Note: the PDK is modified. The flow below ran on ASAP7 with modified .lib files, in which the cells' delays, pin capacitances and power were randomly rescaled. The results are therefore not those of the original ASAP7. The other PDK files (.lef, .gds, wire RC) are unchanged.

<file path="config.mk">
export PLATFORM = asap7
export DESIGN_NAME = spi_cmd_decoder
export DESIGN_NICKNAME = d
export VERILOG_FILES = /design/src/rtl/spi_dds_pkg.sv /design/src/rtl/spi_reg_bank.sv /design/src/rtl/spi_cmd_decoder.sv
export SDC_FILE = /design/constraint.sdc
export NUM_CORES = 1
export LEC_CHECK = 0
export ABC_CLOCK_PERIOD_IN_PS = 1070
export BUFFER_PORTS_ARGS = -buffer_cell BUFx4_ASAP7_75t_R
export CAP_MARGIN = 15
export CORE_AREA = 1 1 22.3 22.5
export CORNER = WC
export DETAILED_ROUTE_END_ITERATION = 8
export DIE_AREA = 0 0 23.3 23.5
export GPL_ROUTABILITY_DRIVEN = 1
export GPL_TIMING_DRIVEN = 0
export HOLD_SLACK_MARGIN = 10.0
export SETUP_SLACK_MARGIN = 5.0
export SYNTH_ARGS = -nofsm -noshare
export SYNTH_HDL_FRONTEND = slang
export SYNTH_HIERARCHICAL = 1
export SYNTH_MINIMUM_KEEP_SIZE = 0
export SYNTH_SLANG_ARGS = --single-unit
export WC_NLDM_LIB_FILES = /design/modified/asap7sc7p5t_AO_RVT_SS_nldm_211120.lib /design/modified/asap7sc7p5t_INVBUF_RVT_SS_nldm_220122.lib /design/modified/asap7sc7p5t_OA_RVT_SS_nldm_211120.lib /design/modified/asap7sc7p5t_SIMPLE_RVT_SS_nldm_211120.lib /design/modified/asap7sc7p5t_SEQ_RVT_SS_nldm_220123.lib
</file>
<file path="constraint.sdc">
# times in ps, capacitances in fF
create_clock -name clk -period 1070 [get_ports clk]
set_clock_uncertainty 5 [all_clocks]
set_input_delay 53.5 -clock clk [delete_from_list [all_inputs] [get_ports clk]]
set_output_delay 53.5 -clock clk [all_outputs]
set_load 5 [all_outputs]
</file>
<file path="src/rtl/spi_dds_pkg.sv">
// Shared definitions for the SPI command path and the DDS core:
// register map, CTRL field positions, STATUS layout and decoder FSM states.
package spi_dds_pkg;

    localparam int ADDR_FREQ   = 0;
    localparam int ADDR_PHASE  = 1;
    localparam int ADDR_CTRL   = 2;
    localparam int ADDR_STATUS = 3;

    localparam int CTRL_EN_BIT      = 0;
    localparam int CTRL_WAVE_LSB    = 1;
    localparam int CTRL_WAVE_W      = 2;
    localparam int CTRL_LED_LSB     = 3;
    localparam int CTRL_LED_W       = 4;
    localparam int CTRL_STORED_W    = 7;
    localparam int CTRL_CLR_ERR_BIT = 31;

    localparam int PHASE_W = 12;

    localparam int STATUS_FRAME_LSB = 16;
    localparam int STATUS_ERR_LSB   = 0;
    localparam int STATUS_CNT_W     = 16;

    typedef enum logic [2:0] {
        ST_IDLE,
        ST_CMD,
        ST_WR,
        ST_RD,
        ST_DRAIN
    } state_t;

    // Packs the frame and error counters into the STATUS register word.
    function automatic logic [31:0] packStatus(input logic [STATUS_CNT_W-1:0] frameCnt,
                                               input logic [STATUS_CNT_W-1:0] errCnt);
        logic [31:0] word;
        word = '0;
        word[STATUS_FRAME_LSB +: STATUS_CNT_W] = frameCnt;
        word[STATUS_ERR_LSB   +: STATUS_CNT_W] = errCnt;
        return word;
    endfunction

endpackage

</file>
<file path="src/rtl/spi_reg_bank.sv">
// Shadow/active register pairs for FREQ, PHASE and CTRL plus the STATUS counters.
// Writes land in the shadow copies; a commit copies them to the active copies
// in one edge, a rollback restores the shadows from the active copies.
module spi_reg_bank
    import spi_dds_pkg::*;
#(
    parameter int          ADDR_W   = 7,
    parameter logic [31:0] FREQ_RST = 32'd0
) (
    input  logic                     clk,
    input  logic                     rst_n,
    input  logic                     i_wrEn,
    input  logic [ADDR_W-1:0]        i_wrAddr,
    input  logic [31:0]              i_wrData,
    input  logic                     i_commit,
    input  logic                     i_rollback,
    input  logic                     i_frameEnd,
    input  logic [ADDR_W-1:0]        i_rdAddr,
    output logic [31:0]              o_rdData,
    output logic [31:0]              o_freq,
    output logic [PHASE_W-1:0]       o_phase,
    output logic [CTRL_STORED_W-1:0] o_ctrl,
    output logic                     o_update,
    output logic                     o_frameErr
);

    logic [31:0]              r_shFreq,  r_actFreq;
    logic [PHASE_W-1:0]       r_shPhase, r_actPhase;
    logic [CTRL_STORED_W-1:0] r_shCtrl,  r_actCtrl;
    logic                     r_shClrErr;
    logic [STATUS_CNT_W-1:0]  r_frameCnt, r_errCnt;
    logic                     r_update, r_frameErr;

    logic [31:0]              w_nxFreq;
    logic [PHASE_W-1:0]       w_nxPhase;
    logic [CTRL_STORED_W-1:0] w_nxCtrl;
    logic                     w_nxClrErr;

    // Shadow contents including a write arriving this cycle, so a commit in
    // the same cycle as the last word's write still picks that word up.
    always_comb begin
        w_nxFreq   = r_shFreq;
        w_nxPhase  = r_shPhase;
        w_nxCtrl   = r_shCtrl;
        w_nxClrErr = r_shClrErr;
        if (i_wrEn) begin
            case (i_wrAddr)
                ADDR_W'(ADDR_FREQ):  w_nxFreq  = i_wrData;
                ADDR_W'(ADDR_PHASE): w_nxPhase = i_wrData[PHASE_W-1:0];
                ADDR_W'(ADDR_CTRL): begin
                    w_nxCtrl   = i_wrData[CTRL_STORED_W-1:0];
                    w_nxClrErr = i_wrData[CTRL_CLR_ERR_BIT];
                end
                default: ;
            endcase
        end
    end

    // Shadow/active registers, commit and rollback, sticky error and counters.
    always_ff @(posedge clk or negedge rst_n) begin
        if (!rst_n) begin
            r_shFreq   <= FREQ_RST;
            r_actFreq  <= FREQ_RST;
            r_shPhase  <= '0;
            r_actPhase <= '0;
            r_shCtrl   <= '0;
            r_actCtrl  <= '0;
            r_shClrErr <= 1'b0;
            r_frameCnt <= '0;
            r_errCnt   <= '0;
            r_update   <= 1'b0;
            r_frameErr <= 1'b0;
        end else begin
            r_update <= 1'b0;
            if (i_commit) begin
                r_actFreq  <= w_nxFreq;
                r_actPhase <= w_nxPhase;
                r_actCtrl  <= w_nxCtrl;
                r_shFreq   <= w_nxFreq;
                r_shPhase  <= w_nxPhase;
                r_shCtrl   <= w_nxCtrl;
                r_shClrErr <= 1'b0;
                r_update   <= 1'b1;
                if (w_nxClrErr) begin
                    r_frameErr <= 1'b0;
                end
            end else if (i_rollback) begin
                r_shFreq   <= r_actFreq;
                r_shPhase  <= r_actPhase;
                r_shCtrl   <= r_actCtrl;
                r_shClrErr <= 1'b0;
                r_frameErr <= 1'b1;
                if (r_errCnt != {STATUS_CNT_W{1'b1}}) begin
                    r_errCnt <= r_errCnt + 1'b1;
                end
            end else begin
                r_shFreq   <= w_nxFreq;
                r_shPhase  <= w_nxPhase;
                r_shCtrl   <= w_nxCtrl;
                r_shClrErr <= w_nxClrErr;
            end
            if (i_frameEnd) begin
                r_frameCnt <= r_frameCnt + 1'b1;
            end
        end
    end

    // Read-back mux over the active registers; unmapped addresses read zero.
    always_comb begin
        o_rdData = '0;
        case (i_rdAddr)
            ADDR_W'(ADDR_FREQ):   o_rdData = r_actFreq;
            ADDR_W'(ADDR_PHASE):  o_rdData = {{(32-PHASE_W){1'b0}}, r_actPhase};
            ADDR_W'(ADDR_CTRL):   o_rdData = {{(32-CTRL_STORED_W){1'b0}}, r_actCtrl};
            ADDR_W'(ADDR_STATUS): o_rdData = packStatus(r_frameCnt, r_errCnt);
            default:              o_rdData = '0;
        endcase
    end

    assign o_freq     = r_actFreq;
    assign o_phase    = r_actPhase;
    assign o_ctrl     = r_actCtrl;
    assign o_update   = r_update;
    assign o_frameErr = r_frameErr;

endmodule

</file>
<file path="src/rtl/spi_cmd_decoder.sv">
// Byte-level SPI command decoder: parses {cmd, data...} frames, stages writes
// into the register bank and serves read-back bytes to MISO.
// Optional build macro SPI_CMD_CHECKSUM_EN: write frames carry a trailing
// XOR checksum byte that must bring the XOR of all frame bytes to zero.
module spi_cmd_decoder
    import spi_dds_pkg::*;
#(
    parameter int          ADDR_W     = 7,
    parameter logic [7:0]  DEFAULT_TX = 8'hA5,
    parameter logic [31:0] FREQ_RST   = 32'd0
) (
    input  logic        clk,
    input  logic        rst_n,
    input  logic        i_cs_active,
    input  logic        i_rx_valid,
    input  logic [7:0]  i_rx_data,
    input  logic        i_tx_req,
    output logic [7:0]  o_tx_data,
    output logic [31:0] o_freq_word,
    output logic [11:0] o_phase_word,
    output logic        o_dds_en,
    output logic [1:0]  o_wave_sel,
    output logic [3:0]  o_led_groups,
    output logic        o_update,
    output logic        o_frame_err
);

`ifdef SPI_CMD_CHECKSUM_EN
    // With a checksum, a lone byte after the last full word is the checksum,
    // so an unmapped target is only certain once a second byte arrives.
    localparam logic [1:0] DRAIN_AT = 2'd1;
`else
    localparam logic [1:0] DRAIN_AT = 2'd0;
`endif

    state_t              r_state, w_nextState;
    logic [ADDR_W-1:0]   r_addr;
    logic [1:0]          r_byteCnt;
    logic [23:0]         r_wordBuf;
    logic                r_wordsDone;
    logic [7:0]          r_xor;
    logic                r_wrEn;
    logic [ADDR_W-1:0]   r_wrAddr;
    logic [31:0]         r_wrData;
    logic [31:0]         r_txBuf;
    logic [1:0]          r_txIdx;

    logic                w_frameEnd;
    logic                w_frameOk;
    logic                w_drainHit;
    logic                w_commit;
    logic                w_rollback;
    logic [ADDR_W-1:0]   w_rdAddr;
    logic [31:0]         w_rdData;
    logic [CTRL_STORED_W-1:0] w_ctrl;

    assign w_frameEnd = (r_state != ST_IDLE) && !i_cs_active && !i_rx_valid;
    assign w_drainHit = i_rx_valid && (r_byteCnt == DRAIN_AT) &&
                        (r_addr >= ADDR_W'(ADDR_STATUS));
`ifdef SPI_CMD_CHECKSUM_EN
    assign w_frameOk  = (r_byteCnt == 2'd1) && (r_xor == 8'h00);
`else
    assign w_frameOk  = (r_byteCnt == 2'd0);
`endif
    assign w_rdAddr   = (r_state == ST_CMD) ? i_rx_data[ADDR_W-1:0] : r_addr + ADDR_W'(1);

    // State register.
    always_ff @(posedge clk or negedge rst_n) begin
        if (!rst_n) begin
            r_state <= ST_IDLE;
        end else begin
            r_state <= w_nextState;
        end
    end

    // Next-state logic plus the commit/rollback decision at frame end.
    always_comb begin
        w_nextState = r_state;
        w_commit    = 1'b0;
        w_rollback  = 1'b0;
        case (r_state)
            ST_IDLE: begin
                if (i_cs_active) w_nextState = ST_CMD;
            end
            ST_CMD: begin
                if (i_rx_valid) begin
                    w_nextState = i_rx_data[7] ? ST_RD : ST_WR;
                end else if (!i_cs_active) begin
                    w_nextState = ST_IDLE;
                end
            end
            ST_WR: begin
                if (w_frameEnd) begin
                    w_nextState = ST_IDLE;
                    if (r_wordsDone && w_frameOk) begin
                        w_commit = 1'b1;
                    end else if (r_wordsDone || (r_byteCnt != 2'd0)) begin
                        w_rollback = 1'b1;
                    end
                end else if (w_drainHit) begin
                    w_nextState = ST_DRAIN;
                end
            end
            ST_RD: begin
                if (w_frameEnd) w_nextState = ST_IDLE;
            end
            ST_DRAIN: begin
                if (w_frameEnd) begin
                    w_nextState = ST_IDLE;
                    w_rollback  = 1'b1;
                end
            end
            default: w_nextState = ST_IDLE;
        endcase
    end

    // Byte assembly, checksum accumulation, staged writes and the tx buffer.
    always_ff @(posedge clk or negedge rst_n) begin
        if (!rst_n) begin
            r_addr      <= '0;
            r_byteCnt   <= '0;
            r_wordBuf   <= '0;
            r_wordsDone <= 1'b0;
            r_xor       <= '0;
            r_wrEn      <= 1'b0;
            r_wrAddr    <= '0;
            r_wrData    <= '0;
            r_txBuf     <= '0;
            r_txIdx     <= '0;
        end else begin
            r_wrEn <= 1'b0;
            case (r_state)
                ST_IDLE: begin
                    r_byteCnt   <= '0;
                    r_wordsDone <= 1'b0;
                    r_xor       <= '0;
                end
                ST_CMD: begin
                    if (i_rx_valid) begin
                        r_addr <= i_rx_data[ADDR_W-1:0];
                        r_xor  <= i_rx_data;
                        if (i_rx_data[7]) begin
                            r_txBuf <= w_rdData;
                            r_txIdx <= 2'd3;
                        end
                    end
                end
                ST_WR: begin
                    if (i_rx_valid && !w_drainHit) begin
                        r_xor <= r_xor ^ i_rx_data;
                        if (r_byteCnt == 2'd3) begin
                            r_wrEn      <= 1'b1;
                            r_wrAddr    <= r_addr;
                            r_wrData    <= {r_wordBuf, i_rx_data};
                            r_addr      <= r_addr + ADDR_W'(1);
                            r_wordsDone <= 1'b1;
                            r_byteCnt   <= 2'd0;
                        end else begin
                            r_wordBuf <= {r_wordBuf[15:0], i_rx_data};
                            r_byteCnt <= r_byteCnt + 2'd1;
                        end
                    end
                end
                ST_RD: begin
                    if (i_tx_req) begin
                        if (r_txIdx == 2'd0) begin
                            r_addr  <= r_addr + ADDR_W'(1);
                            r_txBuf <= w_rdData;
                            r_txIdx <= 2'd3;
                        end else begin
                            r_txIdx <= r_txIdx - 2'd1;
                        end
                    end
                end
                default: ;
            endcase
        end
    end

    // MISO byte: current buffer byte while reading, idle pattern otherwise.
    always_comb begin
        o_tx_data = DEFAULT_TX;
        if (r_state == ST_RD) begin
            case (r_txIdx)
                2'd3:    o_tx_data = r_txBuf[31:24];
                2'd2:    o_tx_data = r_txBuf[23:16];
                2'd1:    o_tx_data = r_txBuf[15:8];
                default: o_tx_data = r_txBuf[7:0];
            endcase
        end
    end

    spi_reg_bank #(
        .ADDR_W   (ADDR_W),
        .FREQ_RST (FREQ_RST)
    ) u_regBank (
        .clk        (clk),
        .rst_n      (rst_n),
        .i_wrEn     (r_wrEn),
        .i_wrAddr   (r_wrAddr),
        .i_wrData   (r_wrData),
        .i_commit   (w_commit),
        .i_rollback (w_rollback),
        .i_frameEnd (w_frameEnd),
        .i_rdAddr   (w_rdAddr),
        .o_rdData   (w_rdData),
        .o_freq     (o_freq_word),
        .o_phase    (o_phase_word),
        .o_ctrl     (w_ctrl),
        .o_update   (o_update),
        .o_frameErr (o_frame_err)
    );

    assign o_dds_en     = w_ctrl[CTRL_EN_BIT];
    assign o_wave_sel   = w_ctrl[CTRL_WAVE_LSB +: CTRL_WAVE_W];
    assign o_led_groups = w_ctrl[CTRL_LED_LSB +: CTRL_LED_W];

endmodule
</file>
<file path="asap7_excerpts/config.mk">
# From asap7/config.mk (excerpt)
# The design's config.mk overrides what is set with ?=.
export DONT_USE_CELLS          = *x1p*_ASAP7* *xp*_ASAP7*
export DONT_USE_CELLS          += SDF* ICG*
export PLACE_DENSITY ?= 0.60
export MIN_ROUTING_LAYER       ?= M2
export MIN_CLK_ROUTING_LAYER   ?= M4
export MAX_ROUTING_LAYER       ?= M7
</file>
<file path="asap7_excerpts/tech.lef">
# From asap7/lef/asap7_tech_1x_201209.lef (excerpt)
LAYER M2
  TYPE ROUTING ;
  DIRECTION HORIZONTAL ;
  WIDTH 0.018 ;
  PITCH 0.045 0.036 ;
END M2
LAYER M3
  TYPE ROUTING ;
  DIRECTION VERTICAL ;
  PITCH 0.036 ;
  WIDTH 0.018 ;
END M3
LAYER M4
  TYPE ROUTING ;
  DIRECTION HORIZONTAL ;
  PITCH 0.048 ;
  WIDTH 0.024 ;
END M4
LAYER M5
  TYPE ROUTING ;
  DIRECTION VERTICAL ;
  PITCH 0.048 ;
  WIDTH 0.024 ;
END M5
LAYER M6
  TYPE ROUTING ;
  DIRECTION HORIZONTAL ;
  PITCH 0.064 ;
  WIDTH 0.032 ;
END M6
LAYER M7
  TYPE ROUTING ;
  DIRECTION VERTICAL ;
  PITCH 0.064 ;
  WIDTH 0.032 ;
  TYPE ROUTING ;
  DIRECTION VERTICAL ;
END M7
# From asap7/lef/asap7sc7p5t_28_R_1x_220121a.lef (excerpt)
SITE asap7sc7p5t
  CLASS CORE ;
  SIZE 0.054 BY 0.270 ;
END asap7sc7p5t
</file>
<file path="asap7_excerpts/setRC.tcl">
# From asap7/setRC.tcl (excerpt)
# Resistance in kohm and capacitance in fF, per um of wire. Final timing uses extracted values instead.
set_layer_rc -layer M2 -resistance 4.62311E-02 -capacitance 1.84542E-01
set_layer_rc -layer M3 -resistance 3.63251E-02 -capacitance 1.53955E-01
set_layer_rc -layer M4 -resistance 2.03083E-02 -capacitance 1.89434E-01
set_layer_rc -layer M5 -resistance 1.93005E-02 -capacitance 1.71593E-01
set_layer_rc -layer M6 -resistance 1.18619E-02 -capacitance 1.76146E-01
set_layer_rc -layer M7 -resistance 1.25311E-02 -capacitance 1.47030E-01
set_wire_rc -signal -resistance 3.23151E-02 -capacitance 1.73323E-01
set_wire_rc -clock -resistance 5.13971E-02 -capacitance 1.44549E-01
</file>
<file path="asap7_excerpts/modified/cells.lib">
/* modified .lib: these are not the original PDK's values */
/* Excerpt of the modified library that the flow read. Cells: for some kinds of gate, the type with
   the most instances after synthesis of the first run. It also covers part of the worst setup path
   after synthesis of the first run. Delay tables are given for some arcs of that path, cut to the
   rows and columns near its slews and loads. Of an arc's conditions, only those that set its delay
   on the path are kept. Further tables are examples, with their first few index points only. Units
   and nominal conditions, the same in each file, are given once. Everything else is left out. */
/* /design/modified/asap7sc7p5t_AO_RVT_SS_nldm_211120.lib (modified) */
library (asap7sc7p5t_AO_RVT_SS_nldm_211120) {
  delay_model : table_lookup;
  capacitive_load_unit (1,ff);
  leakage_power_unit : "1pW";
  time_unit : "1ps";
  voltage_unit : "1V";
  nom_voltage : 0.63;
  lu_table_template (delay_template_7x7_x1) {
    variable_1 : input_net_transition;
    variable_2 : total_output_net_capacitance;
  }
  power_lut_template (power_template_7x7_x1) {
    variable_1 : input_transition_time;
    variable_2 : total_output_net_capacitance;
  }
  cell (AO21x1_ASAP7_75t_R) {
    area : 0.08748;
    leakage_power () {
      value : 973.298;
    }
    pin (Y) {
      direction : output;
      function : "(A1 * A2) + (B)";
      timing () {
        related_pin : "A1";
        timing_sense : positive_unate;
        timing_type : combinational;
        cell_rise (delay_template_7x7_x1) {
          index_1 ("40, 80, 160");
          index_2 ("0.72, 1.44, 2.88");
          values ( \
            "45.2688, 52.5717, 66.0048", \
            "54.2516, 61.6503, 75.2927", \
            "66.8722, 74.616, 88.4518" \
          );
        }
      }
      internal_power () {
        related_pin : "B";
        when : "(!A1 * !A2)";
        rise_power (power_template_7x7_x1) {
          index_1 ("5, 10");
          index_2 ("0.72, 1.44, 2.88");
          values ( \
            "0.0553202, 0.0571349, 0.0585218", \
            "0.0537177, 0.0556027, 0.0571206" \
          );
        }
      }
    }
    pin (A1) {
      direction : input;
      capacitance : 0.370444;
      rise_capacitance : 0.370444;
      fall_capacitance : 0.365083;
    }
    pin (A2) {
      direction : input;
      capacitance : 0.380341;
      rise_capacitance : 0.38017;
      fall_capacitance : 0.380341;
    }
    pin (B) {
      direction : input;
      capacitance : 0.380982;
      rise_capacitance : 0.378246;
      fall_capacitance : 0.380982;
    }
  }
}
/* /design/modified/asap7sc7p5t_INVBUF_RVT_SS_nldm_220122.lib (modified) */
library (asap7sc7p5t_INVBUF_RVT_SS_nldm_211120) {
  lu_table_template (delay_template_7x7_x1) {
    variable_1 : input_net_transition;
    variable_2 : total_output_net_capacitance;
  }
  power_lut_template (power_template_7x7_x1) {
    variable_1 : input_transition_time;
    variable_2 : total_output_net_capacitance;
  }
  cell (BUFx2_ASAP7_75t_R) {
    area : 0.0729;
    leakage_power () {
      value : 1056.1;
    }
    pin (Y) {
      direction : output;
      function : "A";
      timing () {
        related_pin : "A";
        timing_sense : positive_unate;
        timing_type : combinational;
        cell_rise (delay_template_7x7_x1) {
          index_1 ("10, 20, 40");
          index_2 ("1.44, 2.88, 5.76");
          values ( \
            "33.1433, 39.8483, 51.8954", \
            "37.6702, 44.3147, 56.4983", \
            "46.2445, 52.9148, 65.1097" \
          );
        }
      }
      internal_power () {
        related_pin : "A";
        rise_power (power_template_7x7_x1) {
          index_1 ("5, 10, 20");
          index_2 ("1.44, 2.88, 5.76");
          values ( \
            "0.136934, 0.143171, 0.148052", \
            "0.135041, 0.141069, 0.146002", \
            "0.130876, 0.135984, 0.141192" \
          );
        }
      }
    }
    pin (A) {
      direction : input;
      capacitance : 0.4052;
      rise_capacitance : 0.4052;
      fall_capacitance : 0.4051;
    }
  }
  cell (INVx1_ASAP7_75t_R) {
    area : 0.04374;
    leakage_power () {
      value : 544.512;
    }
    pin (Y) {
      direction : output;
      function : "!A";
      timing () {
        related_pin : "A";
        timing_sense : negative_unate;
        timing_type : combinational;
        cell_rise (delay_template_7x7_x1) {
          index_1 ("5, 10, 20");
          index_2 ("0.72, 1.44");
          values ( \
            "9.83667, 14.4771", \
            "11.5884, 16.2608", \
            "15.0579, 19.8285" \
          );
        }
      }
    }
    pin (A) {
      direction : input;
      capacitance : 0.526677;
      rise_capacitance : 0.526677;
      fall_capacitance : 0.526082;
    }
  }
}
/* /design/modified/asap7sc7p5t_OA_RVT_SS_nldm_211120.lib (modified) */
library (asap7sc7p5t_OA_RVT_SS_nldm_211120) {
  lu_table_template (delay_template_7x7_x1) {
    variable_1 : input_net_transition;
    variable_2 : total_output_net_capacitance;
  }
  cell (OA21x2_ASAP7_75t_R) {
    area : 0.10206;
    leakage_power () {
      value : 1522.36;
    }
    pin (Y) {
      direction : output;
      function : "(A1 * B) + (A2 * B)";
    }
    pin (A1) {
      direction : input;
      capacitance : 0.425794;
      rise_capacitance : 0.421915;
      fall_capacitance : 0.425794;
    }
    pin (A2) {
      direction : input;
      capacitance : 0.450627;
      rise_capacitance : 0.450627;
      fall_capacitance : 0.44998;
    }
    pin (B) {
      direction : input;
      capacitance : 0.441235;
      rise_capacitance : 0.441235;
      fall_capacitance : 0.436204;
    }
  }
  cell (OAI22x1_ASAP7_75t_R) {
    area : 0.1458;
    pin (Y) {
      direction : output;
      function : "(!A1 * !A2) + (!B1 * !B2)";
      timing () {
        related_pin : "A2";
        timing_sense : negative_unate;
        timing_type : combinational;
        when : "(!A1 * B1 * !B2)";
        cell_rise (delay_template_7x7_x1) {
          index_1 ("40, 80, 160");
          index_2 ("0.72, 1.44");
          values ( \
            "32.4785, 40.0344", \
            "41.4616, 51.3575", \
            "53.4678, 66.0097" \
          );
        }
      }
    }
    pin (A1) {
      direction : input;
      capacitance : 0.81869;
      rise_capacitance : 0.812153;
      fall_capacitance : 0.81869;
    }
    pin (A2) {
      direction : input;
      capacitance : 0.933576;
      rise_capacitance : 0.933576;
      fall_capacitance : 0.931907;
    }
    pin (B1) {
      direction : input;
      capacitance : 0.747144;
      rise_capacitance : 0.747144;
      fall_capacitance : 0.745063;
    }
    pin (B2) {
      direction : input;
      capacitance : 0.86193;
      rise_capacitance : 0.86193;
      fall_capacitance : 0.852767;
    }
  }
}
/* /design/modified/asap7sc7p5t_SIMPLE_RVT_SS_nldm_211120.lib (modified) */
library (asap7sc7p5t_SIMPLE_RVT_SS_nldm_211120) {
  lu_table_template (delay_template_7x7_x1) {
    variable_1 : input_net_transition;
    variable_2 : total_output_net_capacitance;
  }
  cell (AND3x1_ASAP7_75t_R) {
    area : 0.08748;
    leakage_power () {
      value : 859.446;
    }
    pin (Y) {
      direction : output;
      function : "(A * B * C)";
      timing () {
        related_pin : "A";
        timing_sense : positive_unate;
        timing_type : combinational;
        cell_rise (delay_template_7x7_x1) {
          index_1 ("5, 10");
          index_2 ("0.72, 1.44");
          values ( \
            "41.7483, 49.3429", \
            "43.3241, 50.874" \
          );
        }
      }
    }
    pin (A) {
      direction : input;
      capacitance : 0.543181;
      rise_capacitance : 0.541576;
      fall_capacitance : 0.543181;
    }
    pin (B) {
      direction : input;
      capacitance : 0.506022;
      rise_capacitance : 0.506022;
      fall_capacitance : 0.496964;
    }
    pin (C) {
      direction : input;
      capacitance : 0.50524;
      rise_capacitance : 0.50524;
      fall_capacitance : 0.494432;
    }
  }
  cell (NAND2x1_ASAP7_75t_R) {
    area : 0.08748;
    leakage_power () {
      value : 499.751;
    }
    pin (Y) {
      direction : output;
      function : "(!A) + (!B)";
      timing () {
        related_pin : "A";
        timing_sense : negative_unate;
        timing_type : combinational;
        cell_rise (delay_template_7x7_x1) {
          index_1 ("5, 10");
          index_2 ("0.72, 1.44");
          values ( \
            "23.2481, 30.6198", \
            "25.8018, 33.2367" \
          );
        }
      }
    }
    pin (A) {
      direction : input;
      capacitance : 0.832409;
      rise_capacitance : 0.832409;
      fall_capacitance : 0.803178;
    }
    pin (B) {
      direction : input;
      capacitance : 0.832;
      rise_capacitance : 0.831917;
      fall_capacitance : 0.832;
    }
  }
  cell (NOR2x1_ASAP7_75t_R) {
    area : 0.08748;
    leakage_power () {
      value : 879.144;
    }
    pin (Y) {
      direction : output;
      function : "(!A * !B)";
      timing () {
        related_pin : "B";
        timing_sense : negative_unate;
        timing_type : combinational;
        cell_rise (delay_template_7x7_x1) {
          index_1 ("20, 40, 80");
          index_2 ("1.44, 2.88");
          values ( \
            "28.2586, 40.7261", \
            "35.7263, 49.1572", \
            "44.9442, 63.1245" \
          );
        }
      }
    }
    pin (A) {
      direction : input;
      capacitance : 0.883793;
      rise_capacitance : 0.858306;
      fall_capacitance : 0.883793;
    }
    pin (B) {
      direction : input;
      capacitance : 0.898315;
      rise_capacitance : 0.898315;
      fall_capacitance : 0.896695;
    }
  }
  cell (OR4x1_ASAP7_75t_R) {
    area : 0.10206;
    leakage_power () {
      value : 847.019;
    }
    pin (Y) {
      direction : output;
      function : "(A) + (B) + (C) + (D)";
      timing () {
        related_pin : "B";
        timing_sense : positive_unate;
        timing_type : combinational;
        cell_fall (delay_template_7x7_x1) {
          index_1 ("10, 20, 40");
          index_2 ("1.44, 2.88, 5.76");
          values ( \
            "60.1708, 70.1602, 86.7155", \
            "61.9446, 71.9323, 88.4823", \
            "65.8928, 75.9045, 92.4765" \
          );
        }
      }
    }
    pin (A) {
      direction : input;
      capacitance : 0.526289;
      rise_capacitance : 0.526289;
      fall_capacitance : 0.523612;
    }
    pin (B) {
      direction : input;
      capacitance : 0.484386;
      rise_capacitance : 0.478307;
      fall_capacitance : 0.484386;
    }
    pin (C) {
      direction : input;
      capacitance : 0.48056;
      rise_capacitance : 0.47305;
      fall_capacitance : 0.48056;
    }
    pin (D) {
      direction : input;
      capacitance : 0.498699;
      rise_capacitance : 0.489526;
      fall_capacitance : 0.498699;
    }
  }
  cell (TIEHIx1_ASAP7_75t_R) {
    area : 0.04374;
    leakage_power () {
      value : 1.00438;
    }
    pin (H) {
      direction : output;
      function : "1";
    }
  }
  cell (XNOR2x2_ASAP7_75t_R) {
    area : 0.16038;
    pin (Y) {
      direction : output;
      function : "(A * B) + (!A * !B)";
      timing () {
        related_pin : "B";
        timing_sense : negative_unate;
        timing_type : combinational;
        when : "!A";
        cell_fall (delay_template_7x7_x1) {
          index_1 ("20, 40, 80");
          index_2 ("1.44, 2.88, 5.76");
          values ( \
            "56.511, 62.165, 71.2996", \
            "61.9791, 67.6423, 76.7683", \
            "69.7839, 75.4145, 84.5385" \
          );
        }
      }
    }
    pin (A) {
      direction : input;
      capacitance : 0.775884;
      rise_capacitance : 0.775184;
      fall_capacitance : 0.775884;
    }
    pin (B) {
      direction : input;
      capacitance : 0.73856;
      rise_capacitance : 0.73856;
      fall_capacitance : 0.665337;
    }
  }
  cell (XOR2x2_ASAP7_75t_R) {
    area : 0.16038;
    leakage_power () {
      value : 1876.17;
    }
    pin (Y) {
      direction : output;
      function : "(A * !B) + (!A * B)";
    }
    pin (A) {
      direction : input;
      capacitance : 0.728639;
      rise_capacitance : 0.673816;
      fall_capacitance : 0.728639;
    }
    pin (B) {
      direction : input;
      capacitance : 0.774994;
      rise_capacitance : 0.774994;
      fall_capacitance : 0.768111;
    }
  }
}
/* /design/modified/asap7sc7p5t_SEQ_RVT_SS_nldm_220123.lib (modified) */
library (asap7sc7p5t_SEQ_RVT_SS_nldm_220123) {
  lu_table_template (delay_template_7x7) {
    variable_1 : input_net_transition;
    variable_2 : total_output_net_capacitance;
  }
  power_lut_template (passive_power_template_7x1) {
    variable_1 : input_transition_time;
  }
  cell (DFFASRHQNx1_ASAP7_75t_R) {
    area : 0.37908;
    leakage_power () {
      value : 1962.15;
    }
    pin (QN) {
      direction : output;
      function : "IQN";
      timing () {
        related_pin : "CLK";
        timing_sense : non_unate;
        timing_type : rising_edge;
        cell_fall (delay_template_7x7) {
          index_1 ("5, 10");
          index_2 ("0.72, 1.44, 2.88");
          values ( \
            "116.501, 130.063, 150.646", \
            "119.157, 132.75, 153.338" \
          );
        }
      }
    }
    pin (CLK) {
      direction : input;
      capacitance : 0.329826;
      rise_capacitance : 0.329826;
      fall_capacitance : 0.329381;
      internal_power () {
        when : "(!D * !RESETN * !SETN * !QN)";
        rise_power (passive_power_template_7x1) {
          index_1 ("5, 10, 20");
          values ( \
            "0.171937, 0.170664, 0.168647" \
          );
        }
      }
    }
    pin (D) {
      direction : input;
      capacitance : 0.401136;
      rise_capacitance : 0.401136;
      fall_capacitance : 0.396487;
    }
    pin (RESETN) {
      direction : input;
      capacitance : 0.535059;
      rise_capacitance : 0.535059;
      fall_capacitance : 0.53281;
    }
    pin (SETN) {
      direction : input;
      capacitance : 0.780072;
      rise_capacitance : 0.780072;
      fall_capacitance : 0.779684;
    }
    ff (IQN,IQNN) {
      clear : "!SETN";
      clocked_on : "CLK";
      next_state : "!D";
      preset : "!RESETN";
    }
  }
}
</file>
# results with the modified .lib
Word level (Yosys, flattened, before mapping)
Cells that the tools add are included.
- word-level logic and storage cells: 151
- input bits: 13
- bits in registers: 248
- eq/ne operators: 25
- muxes and demuxes: 65
- reduce and logical (&&, ||, !) cells: 32
- bitwise logic cells: 2
- order comparisons: 1
- $add $sub $neg: 5
- operators by type and width (kind ; number):
    2-to-1 mux 32 bit ; 8
    case mux 32 bit (4 select lines) ; 1
    2-to-1 mux 7 bit ; 10
    case mux 32 bit (2 select lines) ; 1
    2-to-1 mux 12 bit ; 4
    adder 16 x 1 -> 16 bit, second input constant ; 2
    case mux 8 bit (3 select lines) ; 1
    equality test 7 x 2 -> 1 bit, second input constant ; 3
    2-to-1 mux 1 bit ; 21
    case mux 7 bit (3 select lines) ; 1
    2-to-1 mux 3 bit ; 6
    inequality test 16 bit, second input constant ; 1
    inequality test 2 bit, second input constant ; 8
    equality test 7 x 1 -> 1 bit, second input constant ; 2
    logical NOT 7 bit ; 2
    2-to-1 mux 2 bit ; 6
    case mux 3 bit (4 select lines) ; 1
    AND reduction 3 bit ; 4
    2-to-1 mux 8 bit ; 1
    case mux 2 bit (2 select lines) ; 2
    AND reduction 4 bit ; 2
    nonzero test 2 bit ; 4
    adder 7 x 1 -> 7 bit, second input constant ; 1
    >= comparator 7 x 2 -> 1 bit, second input constant ; 1
    other kinds (22) ; 37

Depth between registers and ports, before layout
Gate-level depths: netlist of the first run.
- word-level depth: 8
- gate-level depth with buffers: 14

By module
Netlist of the first run, hierarchy kept.
- by module, submodules not included (module ; cells an instance ; times used ; area an instance (um2)):
    spi_reg_bank ; 851 ; 1 ; 115.474
    spi_cmd_decoder ; 618 ; 1 ; 86.518

Worst setup path before layout of the first run
Ideal clock, no wire load.
- kind: reg2reg
- from: reg r_addr[3]
- to: reg r_txBuf[13]
- arrival: 829.3 ps
- cell stages (with the launch flop): 15
- slack: 186.7 ps
- path buffers: 5
- clock period less this slack: 883.3 ps
- library setup time: 49.0 ps
- cells stage by stage: DFFASRHQNx1 -> BUFx2 -> OR5x1 -> NOR2x1 -> XNOR2x2 -> AO21x1 -> BUFx2 -> OR4x1 -> OR2x2 -> OR3x1 -> BUFx2 -> BUFx2 -> OAI22x1 -> AO21x1 -> BUFx2
- longest elaborated chain between the ends: 7
- ends and longest elaborated chain (item ; line ; text):
    start, declared ; spi_cmd_decoder.sv:37 ; logic [ADDR_W-1:0] r_addr;
    start signal, assigned ; spi_cmd_decoder.sv:140 ; r_addr <= i_rx_data[ADDR_W-1:0];
    start signal, assigned ; spi_cmd_decoder.sv:155 ; r_addr <= r_addr + ADDR_W'(1);
    start signal, assigned ; spi_cmd_decoder.sv:167 ; r_addr <= r_addr + ADDR_W'(1);
    adder 7 x 1 -> 7 bit (*) ; spi_cmd_decoder.sv:65 ; assign w_rdAddr = (r_state == ST_CMD) ? i_rx_data[ADDR_W-1:0] : r_addr + ADDR_W'(1);
    2-to-1 mux 7 bit (*) ; spi_cmd_decoder.sv:65 ;
    named net w_rdAddr[6] ; spi_cmd_decoder.sv:53 ; logic [ADDR_W-1:0] w_rdAddr;
    equality test 7 x 2 -> 1 bit (tied with other cells) ; spi_reg_bank.sv:111 ; case (i_rdAddr)
    case mux 32 bit (4 select lines) (*) ; spi_reg_bank.sv:111 ;
    named net w_rdData[13] ; spi_cmd_decoder.sv:54 ; logic [31:0] w_rdData;
    2-to-1 mux 32 bit, on equally long branches ; spi_cmd_decoder.sv:166, spi_cmd_decoder.sv:142 ;
    2-to-1 mux 32 bit, on equally long branches ; spi_cmd_decoder.sv:165, spi_cmd_decoder.sv:139 ;
    case mux 32 bit (2 select lines) (*) ; spi_cmd_decoder.sv:132 ; case (r_state)
    end signal, assigned ; spi_cmd_decoder.sv:143 ; r_txBuf <= w_rdData;
    end signal, assigned ; spi_cmd_decoder.sv:168 ; r_txBuf <= w_rdData;
    end, declared ; spi_cmd_decoder.sv:45 ; logic [31:0] r_txBuf;
The timed path passes the listed nets; every way through them passes the cells marked *. The select of a mux whose other input is x is not followed.
A chain may end at the register's enable or synchronous reset.

Worst setup path in the final report of the first run
- from: reg r_state[0]
- to: reg r_txBuf[26]
- longest elaborated chain between the ends: 7
- ends and longest elaborated chain (item ; line ; text):
    start, declared ; spi_cmd_decoder.sv:36 ; state_t r_state, w_nextState;
    start signal, assigned ; spi_cmd_decoder.sv:72 ; r_state <= w_nextState;
    equality test 3 x 1 -> 1 bit (*) ; spi_cmd_decoder.sv:65 ;
    2-to-1 mux 7 bit (*) ; spi_cmd_decoder.sv:65 ;
    named net w_rdAddr[5] ; spi_cmd_decoder.sv:53 ;
    equality test 7 x 2 -> 1 bit (tied with other cells) ; spi_reg_bank.sv:111 ;
    case mux 32 bit (4 select lines) (*) ; spi_reg_bank.sv:111 ;
    named net w_rdData[26] ; spi_cmd_decoder.sv:54 ;
    2-to-1 mux 32 bit, on equally long branches ; spi_cmd_decoder.sv:166, spi_cmd_decoder.sv:142 ;
    2-to-1 mux 32 bit, on equally long branches ; spi_cmd_decoder.sv:165, spi_cmd_decoder.sv:139 ;
    case mux 32 bit (2 select lines) (*) ; spi_cmd_decoder.sv:132 ;
Marks and branches as above.

Use of the excerpt's cells after synthesis of the first run
- instances and area (cell ; number ; area of all instances (um2)):
    DFFASRHQNx1 ; 248 ; 94.012
    AO21x1 ; 177 ; 15.484
    BUFx2 ; 156 ; 11.372
    INVx1 ; 156 ; 6.823
    NOR2x1 ; 106 ; 9.273
    OA21x2 ; 97 ; 9.900
    NAND2x1 ; 96 ; 8.398
    AND3x1 ; 72 ; 6.299
    OAI22x1 ; 25 ; 3.645
    OR4x1 ; 24 ; 2.449
    XOR2x2 ; 15 ; 2.406
    XNOR2x2 ; 12 ; 1.925
    TIEHIx1 ; 2 ; 0.087
    other types (25) ; 283 ; 29.918
    total ; 1469 ; 201.991

Cell delays on the worst setup path before layout of the first run
Ideal clock, no wire load.
- kind: reg2reg
- launch clock arrival: 0.0 ps
- arcs (cell ; arc ; edges ; input slew (ps) ; output load (fF) ; cell delay (ps) ; output arrival (ps)):
    DFFASRHQNx1 ; CLK->QN ; rise->fall ; 0.0 ; 0.41 ; 107.9 ; 107.9
    BUFx2 ; A->Y ; fall->fall ; 44.6 ; 4.18 ; 62.4 ; 170.3
    OR5x1 ; D->Y ; fall->fall ; 35.9 ; 2.06 ; 86.3 ; 256.6
    NOR2x1 ; B->Y ; fall->rise ; 40.1 ; 1.64 ; 37.7 ; 294.2
    XNOR2x2 ; B->Y ; rise->fall ; 48.5 ; 0.38 ; 59.5 ; 353.7
    AO21x1 ; A2->Y ; fall->fall ; 15.7 ; 0.41 ; 40.9 ; 394.7
    BUFx2 ; A->Y ; fall->fall ; 17.7 ; 0.48 ; 36.6 ; 431.3
    OR4x1 ; B->Y ; fall->fall ; 13.1 ; 2.33 ; 66.9 ; 498.1
    OR2x2 ; B->Y ; fall->fall ; 38.4 ; 2.79 ; 48.9 ; 547.1
    OR3x1 ; C->Y ; fall->fall ; 24.2 ; 0.41 ; 44.2 ; 591.3
    BUFx2 ; A->Y ; fall->fall ; 15.7 ; 4.35 ; 50.5 ; 641.7
    BUFx2 ; A->Y ; fall->fall ; 36.3 ; 9.32 ; 75.7 ; 717.5
    OAI22x1 ; A2->Y ; fall->rise ; 66.5 ; 0.37 ; 34.0 ; 751.5
    AO21x1 ; A1->Y ; rise->rise ; 53.7 ; 0.41 ; 45.1 ; 796.6
    BUFx2 ; A->Y ; rise->rise ; 19.7 ; 0.40 ; 32.7 ; 829.3
- arrival: 829.3 ps
- data required time: 1016.0 ps
- slack: 186.7 ps

# results with the modified .lib
==> results of run 1 <==
-- critical path, stage by stage, from the launching register on --
cell	delay, ps
DFFASRHQNx1	161
INVx1	72
AND3x1	101
NOR2x1	44
AO21x1	53
BUFx2	38
OR4x1	82
OR2x2	58
OR3x1	46
BUFx2	56
BUFx2	87
OAI22x1	48
AO21x1	49
BUFx2	34
-- how the worst max path moves through the flow --
stage / end / cells after the start
after floorplan: r_txBuf[13] / 14
after detailed placement: r_txBuf[22] / 13
after CTS: r_txBuf[22] / 13
after global placement: r_txBuf[22] / 13
after global routing: r_txBuf[26] / 13
final: r_txBuf[26] / 13
-- stage by stage --
| step | power, uW | instances | hold WS [ps] | utilization [%] |
|---|---|---|---|---|
| 3_5_place_dp | 557 | 1948 | 57.6 | 49.9 |
| 2_1_floorplan | 506 | 1715 | 7.54 | - |
| 5_1_grt | 756 | 2001 | 14.7 | 51.8 |
| 3_3_place_gp | 555 | 1946 | 111 | 49.7 |
| 6_report | 726 | 2001 | 23.2 | 51.8 |
| 4_1_cts | 728 | 2000 | 13.2 | 51.8 |
-- cell usage after synthesis, types with 25 or more instances --
library cell and count:
OAI22x1 25, NAND2x1 96, INVx1 156, AND3x1 72
AO21x1 177, BUFx3 75, OA211x2 34, OA21x2 97
AOI21x1 32, NOR2x1 106, BUFx2 156, DFFASRHQNx1 248
AND2x2 49
-- layout make-up --
cell class                      count  area, um2
Multi-Input combinational cell    815       80.7
Inverter                          159       7.01
Clock buffer                       28       6.93
Tap cell                          158       4.61
Clock inverter                      4      0.277
Sequential cell                   248       94.0
Timing Repair Buffer               96       10.1
Tie cell                          248       10.8
Fill cell                        2473        218
Buffer                            245       20.2
-- power breakdown --
group | internal, uW | switching [uW]
Combinational | 165 | 144
Clock | 105 | 63.9
Sequential | 212 | 35.1
-- logic make-up (layout without fill, tap and decap cells) --
logic type      count (synthesis)  in the layout
buf+inv                       404            532
xor+xnor                       27             27
flops                         248            248
simple gates                  397            397
compound gates                391            391
other cells                     2            248
-- sequential cells by signal, indices dropped and copies added (netlist names), 12 cells and up --
| signal | cells |
|---|---|
| u_regBank/r_frameCnt | 16 |
| u_regBank/r_shFreq | 32 |
| u_regBank/o_phase | 12 |
| r_txBuf | 32 |
| r_wrData | 32 |
| r_wordBuf | 24 |
| u_regBank/r_errCnt | 16 |
| u_regBank/r_shPhase | 12 |
| u_regBank/o_freq | 32 |
-- per-layer routing --
| layer | up-vias | global-route usage (%) | share of wire [%] |
|---|---|---|---|
| M1 | 5138 | - | - |
| M2 | 7855 | 25.2 | 41 |
| M3 | 670 | 19.8 | 49 |
| M4 | 92 | 2.46 | 8.0 |
| M5 | 2 | 1.45 | 2.1 |
| M6 | 0 | 0.240 | 0.24 |
| M7 | - | 0 | 0 |
==> results.toml, run 1 <==
[status]
run_status = "finished clean"

[timing]
finalHoldViolations = 0
min_period_ps = 990
fin_tns_setup_ps = 0
timing.fmax_mhz = 1010
timing.final.crit_share_pct = 92.5
layout_setup_ws_ps = 80.2
finalSetupViolCount = 0
worst_slew_margin_rel_pct = 27.7
worst-slew-pin-transition_ps = 231
setup_repair_after_global_routing_missed_its_margin = "no"
final_max_slew_viol_count = 0

[logic_synthesis]
area_leader_netlist = "DFFASRHQNx1"
synth_area_um2 = 202
yosys.area_share.xor_xnor_pct = 2.14
synth.ff_latch_count = 248
ys.warnings.count = 33
main_flop_type_after_synthesis = "DFFASRHQNx1"
post_synth_fa_ha_maj_area_fraction_pct = 0
synth_simple_gate_area_share_pct = 17.9
compound_gate_fraction_of_synth_area_pct = 19.9
post_synthesis_instance_total = 1469
synth_cell_type_count = 38
post_synth.cell_area_avg_um2 = 0.138
most_area_consuming_cells_after_synthesis = "DFFASRHQNx1 (47%), AO21x1 (7.7%), BUFx2 (5.6%)"
sequential_area_share_after_synthesis_pct = 46.5
ffs_w_async_s_r_synth_pct = 100
main_combinational_cell_family_by_area_after_synthesis = "compound AO/OA/AOI/OAI gates"
synthDominantCellAreaShare_pct = 46.5

[pwr]
vdd_ir_drop_max_mv = 1.75
power.static_leakage_uw = 1.54
power.density_cell_area_nw_per_um2 = 3090

[global_route]
grt_start_max_net_pins = 97
grt_pass1_vias = 12094
globalRoute.totalOverflow = 0
grt_first_pass_wirelength_um = 6890
grt.total_usage_pct = 9.97

[floorplan]
die_width_um = 23.3
placement_rows = 79
core_region_area_um2 = 453
starting_utilization_of_the_core_area_pct = 44.6
fp.dieArea_um2 = 548
floorplan.die.height_um = 23.5
top_level_ports = 74

[final_layout]
synthToLayoutAreaGrowth_pct = 16.2
drive_gt1_share_pct = 33.5
mostFrequentLayoutCells = "DFFASRHQNx1 (248), TIEHIx1 (248), BUFx2 (179)"
layout.nets = 1844
diodes = 0
design_area_um2 = 235

[min_path]
min_delay_path_depth = 4
min_to = "r_wordBuf[5]"
timing.hold.worst.start = "i_rx_data[5]"
min_path_type = "in -> reg"

[setup_path]
worst_setup_path_end_kind = "register"
cp_data_arrival_time_ps = 1089
worstReg2RegEnd = "r_txBuf[26]"
critPathLaunch = "r_state[0]"
worst_reg_to_reg_cells = 13
crit_path_max_fanout = 10
setup.worst_path.start_class = "register"
critical_path.reg2reg.startpoint = "r_state[0]"
setup.reg_to_reg.worst_slack_ps = 80
timing.setup.critical_path_class = "reg -> reg"
data_required_critical_path_ps = 1169

[drt]
routed_wirelength_um = 4550
dr_total_vias = 13757
route.layer.m2.wl_um = 1850
drcViolationCount = 0
first_iter_violations = 348
route.antenna.remaining_nets = 0
route.detailed.wl_per_inst_um = 2.27
mean_number_of_vias_per_cell = 6.88
detailroute.wirelength.m3_um = 2230
firstDrtPassIters = 4
dr_wl_m4_um = 363

[clock_tree]
clock_sinks = 248
cts.hold.buffers_added = 20
ctsLongestPathBuffers = 3
ctsRootBufferMaster = "BUFx8"
path_clk_slew_ps = 23
cts_htree_levels = 1
clock_latency_ps = 155
cts_inserted_buffers = 18
tritoncts = "built"
cts.repair_timing.setup_buffer_count = 0

[run]
cap_violations = 0

[place]
placement.setup.worst_slack_ps = 98.0
io_buffers = 73
hpwl_um = 3500
dpl_cell_area_um2 = 226
gp_congestion = 0.595
Note: power is estimated with default switching activity, not from simulation.
==> run 2, diff against run 1 <==
--- a/config.mk
+++ b/config.mk
@@ -5,13 +5,14 @@
 export SDC_FILE = /design/constraint.sdc
 export NUM_CORES = 1
 export LEC_CHECK = 0
+export ABC_AREA = 1
 export ABC_CLOCK_PERIOD_IN_PS = 1070
 export BUFFER_PORTS_ARGS = -buffer_cell BUFx4_ASAP7_75t_R
 export CAP_MARGIN = 15
-export CORE_AREA = 1 1 22.3 22.5
+export CORE_AREA = 1 1 22.7 22.9
 export CORNER = WC
 export DETAILED_ROUTE_END_ITERATION = 8
-export DIE_AREA = 0 0 23.3 23.5
+export DIE_AREA = 0 0 23.7 23.9
 export GPL_ROUTABILITY_DRIVEN = 1
 export GPL_TIMING_DRIVEN = 0
 export HOLD_SLACK_MARGIN = 10.0
# results with the modified .lib
==> run 2 against run 1 <==
Net effect: largest power group unchanged; critical endpoint is now u_regBank/r_errCnt[6]; largest cell class unchanged; utilization shrank 0.31 points; synthesized area grew 3.1%; via count grew 4.0%; clock power shrank 3%.
==> results.toml, run 2 <==
[status]
run_status = "finished clean"

[global_route]
globalRoute.totalOverflow = 0
grt_first_pass_wirelength_um = 7240
grt.total_usage_pct = 10.0
grt_start_max_net_pins = 93
grt_pass1_vias = 12917

[clock_tree]
ctsLongestPathBuffers = 3
cts_inserted_buffers = 19
cts_htree_levels = 1
ctsRootBufferMaster = "BUFx8"
clock_latency_ps = 153
clock_sinks = 248
path_clk_slew_ps = 23
tritoncts = "built"

[timing]
timing.final.crit_share_pct = 90.9
layout_setup_ws_ps = 97.2
timing.fmax_mhz = 1030
finalHoldViolations = 0
fin_tns_setup_ps = 0
worst-slew-pin-transition_ps = 209
min_period_ps = 973
worst_slew_margin_rel_pct = 34.6
setup_repair_after_global_routing_missed_its_margin = "no"
finalSetupViolCount = 0
fin_hold_ws_ps = 19.3
final_max_slew_viol_count = 0

[setup_path]
timing.setup.critical_path_class = "reg -> reg"
setup.worst_path.start_class = "register"
critical_path.reg2reg.startpoint = "r_state[0]"
worstReg2RegEnd = "u_regBank/r_errCnt[6]"
crit_path_max_fanout = 9
data_required_critical_path_ps = 1171
setup.reg_to_reg.worst_slack_ps = 97
worst_setup_path_end_kind = "register"
worst_reg_to_reg_cells = 11
cp_data_arrival_time_ps = 1074

[final_layout]
mostFrequentLayoutCells = "DFFASRHQNx1 (248), TIEHIx1 (248), INVx1 (236)"
synthToLayoutAreaGrowth_pct = 15.7
diodes = 0
postLayoutCoreUtil_pct = 51.5
layout.filler_cells = 2521
drive_gt1_share_pct = 20.9
layout.nets = 1877

[logic_synthesis]
area_leader_netlist = "DFFASRHQNx1"
synth.most_common_cell = "DFFASRHQNx1"
ys.warnings.count = 33
post_synth.cell_area_avg_um2 = 0.139
synth_area_um2 = 208
netlist_top_cells_count = "DFFASRHQNx1 (248), INVx1 (236), AOI21x1 (196), OAI21x1 (158), BUFx2 (118)"
sequential_area_share_after_synthesis_pct = 45.1
synth_cell_type_count = 37
synth.ff_latch_count = 248
ffs_w_async_s_r_synth_pct = 100
post_synthesis_instance_total = 1498
synthDominantCellAreaShare_pct = 45.1
main_flop_type_after_synthesis = "DFFASRHQNx1"
most_area_consuming_cells_after_synthesis = "DFFASRHQNx1 (45%), AOI21x1 (11%), OAI21x1 (8.8%)"

[place]
gp_congestion = 0.567
hpwl_um = 3510
placement.setup.worst_slack_ps = 102
io_buffers = 73

[run]
cap_violations = 0

[min_path]
min_to = "r_addr[0]"
min_path_type = "in -> reg"
min_delay_path_depth = 5
timing.hold.worst.start = "i_rx_data[0]"

[drt]
mean_number_of_vias_per_cell = 7.03
first_iter_violations = 332
detailroute.wirelength.m3_um = 2340
routed_wirelength_um = 4670
firstDrtPassIters = 3
top_signal_layer_used = "M5"
route.detailed.wl_per_inst_um = 2.29
route.antenna.remaining_nets = 0
drcViolationCount = 0
dr_total_vias = 14307
route.layer.m2.wl_um = 1940
dr_wl_m4_um = 317

[floorplan]
core_region_area_um2 = 468
placement_rows = 80
fp.dieArea_um2 = 566
starting_utilization_of_the_core_area_pct = 44.5
top_level_ports = 74
die_width_um = 23.7
floorplan.die.height_um = 23.9

[pwr]
power.static_leakage_uw = 1.42
vdd_ir_drop_max_mv = 1.67
power.density_cell_area_nw_per_um2 = 3370
design_power_total_uw = 811
==> run 2: cell types whose count changed after synthesis, sizes merged, moves of 65 or more <==
cell   delta
AO21    -114
AOI21   +164
BUF      -91
INV      +88
OA21     -77
OAI21   +147
OR3      +65
==> run 2: cell type report <==
cell class | count | area (um2) | share of cell area, %
Sequential cell | 248 | 94.0 | 39.0
Multi-Input combinational cell | 847 | 90.6 | 37.6
Buffer | 154 | 12.6 | 5.23
Inverter | 247 | 11.0 | 4.57
Tie cell | 248 | 10.8 | 4.50
Timing Repair Buffer | 99 | 10.3 | 4.28
Clock buffer | 27 | 6.44 | 2.67
Tap cell | 160 | 4.67 | 1.94
Clock inverter | 5 | 0.554 | 0.230
==> run 2: logic make-up after synthesis <==
family	synth area share, %
AOI/OAI and AO/OA	27.0
xor gates and xnor gates	2.08
buffers and inverters	11.3
DFF	45.1
other	0.0420
and+or+nand+nor	14.4
==> run 2: stage by stage <==
step	std cells	area, um2
4_1_cts	2035	241
3_5_place_dp	1979	232
3_3_place_gp	1977	231
2_1_floorplan	1744	219
6_report	2035	241
5_1_grt	2035	241
==> run 2: worst max-delay path by stage <==
stage	start	end	cells after the start
after floorplan	r_state[0]	u_regBank/r_errCnt[6]	11
after global placement	r_state[0]	u_regBank/r_errCnt[6]	11
after detailed placement	r_state[0]	u_regBank/r_errCnt[6]	11
after CTS	r_state[0]	u_regBank/r_errCnt[6]	11
after global routing	r_state[0]	u_regBank/r_errCnt[6]	11
final	r_state[0]	u_regBank/r_errCnt[6]	11
==> run 2: per-layer routing <==
layer	vias up	GRT usage, %
M1	5260	-
M2	8374	25.2
M3	608	20.7
M4	65	1.79
M5	0	1.13
M6	0	0
M7	-	0
==> run 2: timing repair <==
item | CTS | global route
setup endpoints to repair | 0 | 0
endpoints found under the hold margin | 274 | 0
setup buffers | 0 | 0
hold buffers | 24 | 0
==> run 2: critical path, cell delays in order, from the launching register on <==
cell and delay (ps):
DFFASRHQNx1 178, AND2x2 78, AO21x1 60, NOR2x1 98, AND4x1 109, BUFx3 70, NOR2x2 59, INVx2 53
AOI21x1 60, INVx2 47, NOR2x1 44, XOR2x2 58
==> run 2: power breakdown <==
group	internal [uW]	total [uW]	switching (uW)	leakage, uW
clock	97.7	164	66.2	0.0794
combinational	153	357	203	1.04
sequential	245	290	44.1	0.301
